<file path="config.mk">
export PLATFORM = asap7
export DESIGN_NAME = sync_delay_line
export DESIGN_NICKNAME = d
export VERILOG_FILES = /design/src/rtl/sync_delay_line.sv
export SDC_FILE = /design/constraint.sdc
export NUM_CORES = 1
export LEC_CHECK = 0
export BUFFER_PORTS_ARGS = -buffer_cell BUFx2_ASAP7_75t_R
export CAP_MARGIN = 20
export CELL_PAD_IN_SITES_DETAIL_PLACEMENT = 1
export CELL_PAD_IN_SITES_GLOBAL_PLACEMENT = 1
export CORE_MARGIN = 2
export CORE_UTILIZATION = 53
export CORNER = BC
export DETAILED_ROUTE_END_ITERATION = 8
export GPL_TIMING_DRIVEN = 0
export PLACE_DENSITY_LB_ADDON = 0.1
export RECOVER_POWER = 25
export SYNTH_ARGS = -nofsm -noshare
export SYNTH_HDL_FRONTEND = slang
export SYNTH_SLANG_ARGS = --single-unit
</file>
<file path="constraint.sdc">
# times in ps, capacitances in fF
create_clock -name pclk -period 460 [get_ports pclk]
set_clock_uncertainty 20 [all_clocks]
set_input_delay 138 -clock pclk [delete_from_list [all_inputs] [get_ports pclk]]
set_output_delay 138 -clock pclk [all_outputs]
set_load 0.5 [all_outputs]
</file>
<file path="src/rtl/sync_delay_line.sv">
// sync_delay_line: video timing/pixel alignment delay line.
// Ports: pclk/rst, dly_cfg, {de,hs,vs,data}_in -> _out, dly_cur, dly_busy.
module sync_delay_line #(
  parameter int DW          = 16,
  parameter int MAX_DLY     = 8,
  parameter int DLY_W       = 4,
  parameter int DEFAULT_DLY = 1,
  parameter int HS_POL      = 1,
  parameter int VS_POL      = 1
) (
  input  logic             pclk,
  input  logic             rst,
  input  logic [DLY_W-1:0] dly_cfg,
  input  logic             de_in,
  input  logic             hs_in,
  input  logic             vs_in,
  input  logic [DW-1:0]    data_in,
  output logic             de_out,
  output logic             hs_out,
  output logic             vs_out,
  output logic [DW-1:0]    data_out,
  output logic [DLY_W-1:0] dly_cur,
  output logic             dly_busy
);

  localparam int SW = DW + 3;

  localparam logic HS_ACT = (HS_POL != 0);
  localparam logic VS_ACT = (VS_POL != 0);

  localparam logic [DLY_W-1:0] ONE_L = DLY_W'(1);
  localparam logic [DLY_W-1:0] MAX_L = DLY_W'(MAX_DLY);
  localparam logic [DLY_W-1:0] DEF_L =
    (DEFAULT_DLY < 1)       ? ONE_L :
    (DEFAULT_DLY > MAX_DLY) ? MAX_L :
    DLY_W'(DEFAULT_DLY);

  // Stage word: {de, hs, vs, data}; idle = inactive syncs, no data.
  localparam logic [SW-1:0] IDLE =
    {1'b0, ~HS_ACT, ~VS_ACT, {DW{1'b0}}};

  function automatic logic [DLY_W-1:0] clamp_dly(
    input logic [DLY_W-1:0] x
  );
    logic [DLY_W-1:0] r;
    unique case (1'b1)
      (x == '0):   r = ONE_L;
      (x > MAX_L): r = MAX_L;
      default:     r = x;
    endcase
    return r;
  endfunction

  logic [SW-1:0]    stg_q [MAX_DLY];
  logic [SW-1:0]    stg_d [MAX_DLY];
  logic [DLY_W-1:0] dly_cur_q, dly_cur_d;
  logic [DLY_W-1:0] mask_q, mask_d;
  logic             vs_prev_q, vs_prev_d;

  logic [DLY_W-1:0] cfg_c;
  logic [DLY_W-1:0] mask_ld;
  logic             vs_act;
  logic             vs_lead;
  logic             req;
  logic             mask_on;
  logic [SW-1:0]    sel;

  always_comb begin
    cfg_c   = clamp_dly(dly_cfg);
    vs_act  = (vs_in == VS_ACT);
    vs_lead = vs_act & ~vs_prev_q;
    req     = (cfg_c != dly_cur_q);
    mask_on = (mask_q != '0);
    // Mask long enough to flush whichever path is longer.
    mask_ld = (cfg_c > dly_cur_q) ? cfg_c : dly_cur_q;
  end

  always_comb begin
    stg_d[0] = {de_in, hs_in, vs_in, data_in};
    for (int i = 1; i < MAX_DLY; i++) begin
      stg_d[i] = stg_q[i-1];
    end
  end

  always_comb begin
    vs_prev_d = vs_act;
    dly_cur_d = dly_cur_q;
    mask_d    = mask_on ? mask_q - ONE_L : mask_q;
    // Switch only at a VS leading edge; a reload
    // during an active mask restarts the flush.
    if (vs_lead && req) begin
      dly_cur_d = cfg_c;
      mask_d    = mask_ld;
    end
  end

  always_ff @(posedge pclk) begin
    if (rst) begin
      for (int i = 0; i < MAX_DLY; i++) begin
        stg_q[i] <= IDLE;
      end
      dly_cur_q <= DEF_L;
      mask_q    <= '0;
      vs_prev_q <= 1'b0;
    end else begin
      for (int i = 0; i < MAX_DLY; i++) begin
        stg_q[i] <= stg_d[i];
      end
      dly_cur_q <= dly_cur_d;
      mask_q    <= mask_d;
      vs_prev_q <= vs_prev_d;
    end
  end

  // Tap select: stage[dly_cur-1].
  always_comb begin
    sel = IDLE;
    for (int i = 0; i < MAX_DLY; i++) begin
      if (dly_cur_q == DLY_W'(i + 1)) begin
        sel = stg_q[i];
      end
    end
  end

  always_comb begin
    de_out   = sel[SW-1] & ~mask_on;
    hs_out   = sel[SW-2];
    vs_out   = sel[SW-3];
    data_out = mask_on ? '0 : sel[DW-1:0];
    dly_cur  = dly_cur_q;
    dly_busy = req | mask_on;
  end

endmodule
</file>
Word level (Yosys, flattened, before mapping)
Memories as Yosys holds them, arrays and structs flattened.
Index checks and enable logic that the tools add are counted.
{"block": "word_totals", "register_bits": 9, "ramBits": 152, "in_bits": 25, "output_inout_bits": 24, "word_cells": 57, "mem_count": 1}
{"memory": "stg_q", "depth": 8, "width": 19, "rd": 8, "rd_clocked_by_memory_dff": 0, "write_ports": 8, "line_no": "54", "rtl": "logic [SW-1:0] stg_q [MAX_DLY];"}
{"block": "classes", "n_addsub": 1, "n_lt_le_gt_ge": 2, "n_eq_ne": 9, "muxes": 24, "bitwise": 13, "reduce_logical": 4}
{"cell": "19-bit two-way mux", "count": 16}
{"cell": "4-bit by 3-bit equality test with 1-bit output (second input constant)", "count": 4}
{"cell": "16-bit two-way mux", "count": 1}
{"cell": "4-bit two-way mux", "count": 3}
{"cell": "1-bit bitwise OR", "count": 9}
{"cell": "4-bit by 2-bit equality test with 1-bit output (second input constant)", "count": 2}
{"cell": "4-bit one-hot mux with 2 select lines", "count": 1}
{"cell": "4-bit by 1-bit equality test with 1-bit output (second input constant)", "count": 1}
{"cell": "4-bit equality test (second input constant)", "count": 1}
{"cell": "4-bit > comparator", "count": 1}
{"cell": "4-bit > comparator (second input constant)", "count": 1}
{"cell": "4-bit zero test", "count": 1}
{"cell": "4-bit != test", "count": 1}
{"cell": "4-bit nonzero test", "count": 1}
{"cell": "4-bit by 1-bit subtractor with 4-bit output (second input constant)", "count": 1}
{"cell": "1-bit two-way mux", "count": 3}
{"cell": "1-bit bitwise AND", "count": 2}
{"cell": "1-bit inverter", "count": 2}
{"cell": "2-bit nonzero test", "count": 1}
{"cell": "1-bit logical AND", "count": 1}

Logic depth before layout (Yosys ltp)
{"block": "logic_depth", "ltp_word": 10, "depth_mapped": 9, "ltp_nobuf": 6}

Worst setup path after synthesis
No wires, ideal clock.
{"block": "synth_path", "kind": "input-to-output", "start": "input dly_cfg[3]", "end": "output dly_busy", "arrival_time_ps": 224.6, "path_slack_ps": 77.4, "path_stages": 5, "cell_sequence": "BUFx6f INVx3 OA211x2 OR3x1 OR3x1"}
{"block": "synth_via", "elab_chain_cells": 4}
{"element": "start: declaration", "line_no": "13", "rtl": "input logic [DLY_W-1:0] dly_cfg,"}
{"element": "4-bit > comparator or 4-bit zero test (tied branches)", "line_no": "48, 47"}
{"element": "4-bit one-hot mux with 2 select lines (*)", "line_no": "46", "rtl": "unique case (1'b1)"}
{"element": "4-bit != test (*)", "line_no": "72", "rtl": "req = (cfg_c != dly_cur_q);"}
{"element": "1-bit bitwise OR (*)", "line_no": "131", "rtl": "dly_busy = req | mask_on;"}
{"element": "end: declaration", "line_no": "23", "rtl": "output logic dly_busy"}
Every way passes the cells marked *; elsewhere a longest branch is shown, timed or not.

Worst setup path in the final report
{"block": "layout_path", "start": "register dly_cur_q[2], in the netlist dly_cur[2]", "end": "output data_out[14]"}
{"block": "layout_via", "elab_chain_cells": 10}
{"element": "start: declaration", "line_no": "56", "rtl": "logic [DLY_W-1:0] dly_cur_q, dly_cur_d;"}
{"element": "start signal: assignment", "line_no": "109", "rtl": "dly_cur_q <= dly_cur_d;"}
{"element": "4-bit by 1-bit equality test with 1-bit output", "line_no": "119", "rtl": "if (dly_cur_q == DLY_W'(i + 1)) begin"}
{"element": "19-bit two-way mux (7 in a row)", "line_no": "119"}
{"element": "19-bit two-way mux (*)", "line_no": "119"}
{"element": "16-bit two-way mux (*)", "line_no": "129", "rtl": "data_out = mask_on ? '0 : sel[DW-1:0];"}
{"element": "end: declaration", "line_no": "21", "rtl": "output logic [DW-1:0] data_out,"}
Marks and branches as above.

==> impl_metrics.yaml <==
run_status:
  status: "finished clean"
logic_synthesis:
  synth-async-reset-ratio_pct: 0
  avgSynthCellArea_um2: 0.156
  yosys.area.top_type: "DFFHQNx1"
  synth-seq-cells: 160
  synthesis.area_um2: 85.8
  yosys.area.top_type_share_pct: 54.4
  synth_nets: 573
  synthCells: 548
  synthTopCellsByArea: "DFFHQNx1 (54%), NOR2x1 (14%), OA22x2 (5.1%)"
  yosysWarningCount: 1
  synthFlopType: "DFFHQNx1"
  synth_cell_type_count: 32
  ys_seq_area_share_pct: 54.4
worst_setup_path:
  r2r-start: "dly_cur[1]$_SDFFE_PP0P_"
  r2r_cells: 8
  crit_path_max_fanout: 10
  startpoint_type: "flip-flop"
  endpoint_kind: "output port"
  cpLargestDelayFamily: "buffers and inverters"
  critical_path_class: "flip-flop to output port"
  reg2reg_to: "dly_cur[3]$_SDFFE_PP0P_"
  slowest_delay_ps: 45
  path_buf_inv: 6
  slowest_stage: "DFFHQNx1"
  critPathLaunch: "dly_cur[2]$_SDFFE_PP0P_"
  regToRegSetupSlack_ps: 225
  worstPathRequired_ps: 302
  cp.arrival_ps: 295
  cp_cell_sequence: "BUFx6f, INVx5, BUFx12f, OR3x1, BUFx3, BUFx4f, OA22x2, OA211x2, AOI21x1, BUFx2"
clock_network:
  cts_tree: "built"
  clock_latency_ps: 63
  cts_root_buffer: "BUFx4"
  cts_made_buffers: 17
  cts_max_level: 4
  cts_setup_buffers: 0
  cts_sinks: 160
  clk_path_buf_depth: 2
  cts.clk_slew.worst_paths_ps: 13
grt:
  grt_pass1_wl_um: 2860
  grt_pass1_vias: 5267
  grt_use_total_pct: 8.25
  grt_max_degree: 17
  gr-total-overflow: 0
detailed_routing:
  wl_per_cell_um: 2.61
  dr.pass1.iters: 4
  wl_m3_um: 928
  wl_m4_um: 146
  drc: 0
  drtAntennaViolNets: 0
  vias_per_cell: 7.37
  drt_iter0_drc: 118
  via_count: 5301
  wl_um: 1870
  wl_m2_um: 739
floorplanning:
  ioPinCount: 49
  dieArea_um2: 280
  row_count: 46
  start_util_pct: 54.6
  die_h_um: 16.7
  fp.coreArea_um2: 157
  die_w_um: 16.7
placement:
  dp_hpwl_um: 1310
  dpl_worst_slack_ps: 41.2
  dp.cells: 687
  port_buffers: 47
  gp_congestion: 0.597
final_layout:
  drive_above_1_share_pct: 38.0
  seq_area_um2: 46.7
  fin_cells: 719
  antennaDiodeCount: 0
  nFillCells: 1039
  area_growth_pct: 14.2
  nets: 639
  multi_input_area_um2: 35.0
timing:
  worst_hold_slack_ps: 12.4
  relSlewSlack_pct: 74.3
  post-route-min-period_ps: 453
  rsz0062_at_grt: "false"
  finalWorstSetupSlack_ps: 7.19
  fmax_ghz: 2.21
  worst_pin_slew_ps: 82.2
  setup_viol: 0
  slew_viol_final: 0
  post-route-period-util_pct: 98.4
  hold_viol_final: 0
  final.setup.tns_ps: 0
pwr:
  powerDensity_nw_per_um2: 12700
  irDropWorstVdd_uv: 4270
  power_mw: 1.24
  power.leakage_nw: 58.3
hold_path:
  hold_depth: 1
  min_to: "stg_q[0][71]$_SDFF_PP0_"
  min_from: "stg_q[0][52]$_SDFF_PP0_"
  worst_hold_path_type: "flip-flop to flip-flop"
job:
  maxCapViolCount: 0
## how the worst max path moves through the flow
stage	to	cells after the start	slack (ps)
after floorplan	dly_busy	5	77
after global placement	dly_busy	6	43
after detailed placement	dly_busy	6	41
after CTS	data_out[14]	8	8
after global routing	data_out[1]	7	0.5
final	data_out[14]	10	7
## stage by stage
| stage | utilization (%) | cell area [um2] |
|---|---|---|
| 6_report | 62.4 | 98.0 |
| 5_1_grt | 62.4 | 98.0 |
| 4_1_cts | 62.4 | 97.9 |
| 3_5_place_dp | 58.5 | 91.9 |
| 3_3_place_gp | 58.5 | 91.9 |
| 2_1_floorplan | - | 85.8 |
## metal layers
| layer | global-route usage (%) | part of all wire, % | up-vias |
|---|---|---|---|
| M1 | - | - | 2010 |
| M2 | 17.9 | 39 | 2965 |
| M3 | 17.0 | 50 | 263 |
| M4 | 2.74 | 7.8 | 63 |
| M5 | 2.25 | 3.1 | 0 |
| M6 | 0 | 0 | 0 |
| M7 | 0 | 0 | - |
## cell families after synthesis
logic type / share of synthesized area (%)
simple gates: 21.5
flops: 54.4
compound gates: 19.0
buf+inv: 4.76
xor+xnor: 0.391
## registers in the layout, indices dropped and copies added, names as in the netlist
signal and flops:
stg_q 152, mask_q 4, dly_cur 4
## cells in the final DEF (no fill, tap or decap), types with 3 or more instances in the layout
cell type / n
OAI21x1: 7
OA222x2: 18
BUFx12: 4
OA21x2: 5
BUFx2: 79
AO21x1: 15
OR4x1: 4
INVx5: 3
AND2x2: 36
NAND2x1: 11
AOI21x1: 19
OA22x2: 30
INVx1: 8
OR3x1: 13
OA211x2: 22
NOR2x1: 139
BUFx4f: 6
BUFx10: 16
BUFx6f: 3
BUFx3: 4
DFFHQNx1: 160
OAI22x1: 4
## synthesized netlist by cell type, types with 5 or more instances
| library cell | number |
|---|---|
| OA22x2 | 30 |
| NAND2x1 | 11 |
| DFFHQNx1 | 160 |
| AO21x1 | 15 |
| INVx1 | 8 |
| OA21x2 | 5 |
| OR3x1 | 13 |
| OA222x2 | 18 |
| AOI21x1 | 19 |
| BUFx2 | 32 |
| OAI21x1 | 7 |
| OR4x1 | 5 |
| NOR2x1 | 139 |
| AND2x2 | 36 |
| OA211x2 | 22 |
## timing repair
item	in CTS	in global routing
endpoints found under the setup margin	0	3
resized for setup	0	3
hold buffers	0	0
## where the power goes
| part | leakage (nW) | internal, mW | total (mW) | switching, mW |
|---|---|---|---|---|
| clock network | 5.68 | 0.351 | 0.554 | 0.203 |
| registers | 26.2 | 0.539 | 0.550 | 0.0109 |
| logic | 26.4 | 0.0582 | 0.136 | 0.0779 |
| total | 58.3 | 0.949 | 1.24 | 0.292 |
## worst register-to-register path, stage by stage (launching register included)
cell	delay (ps)
DFFHQNx1	51
INVx2	18
AO22x1	24
OR3x1	24
OA211x2	24
BUFx4f	18
BUFx6f	19
NAND2x1	11
OA211x2	20
## cell type report
type,count,share of cell area (%)
sequential,160,47.6
inverter,12,0.655
clock inverter,3,0.283
buffer,40,3.54
tap,92,2.74
multi-input combinational,336,35.8
clock buffer,29,5.91
timing repair buffer,47,3.50
(Power assumes the default switching activity.)
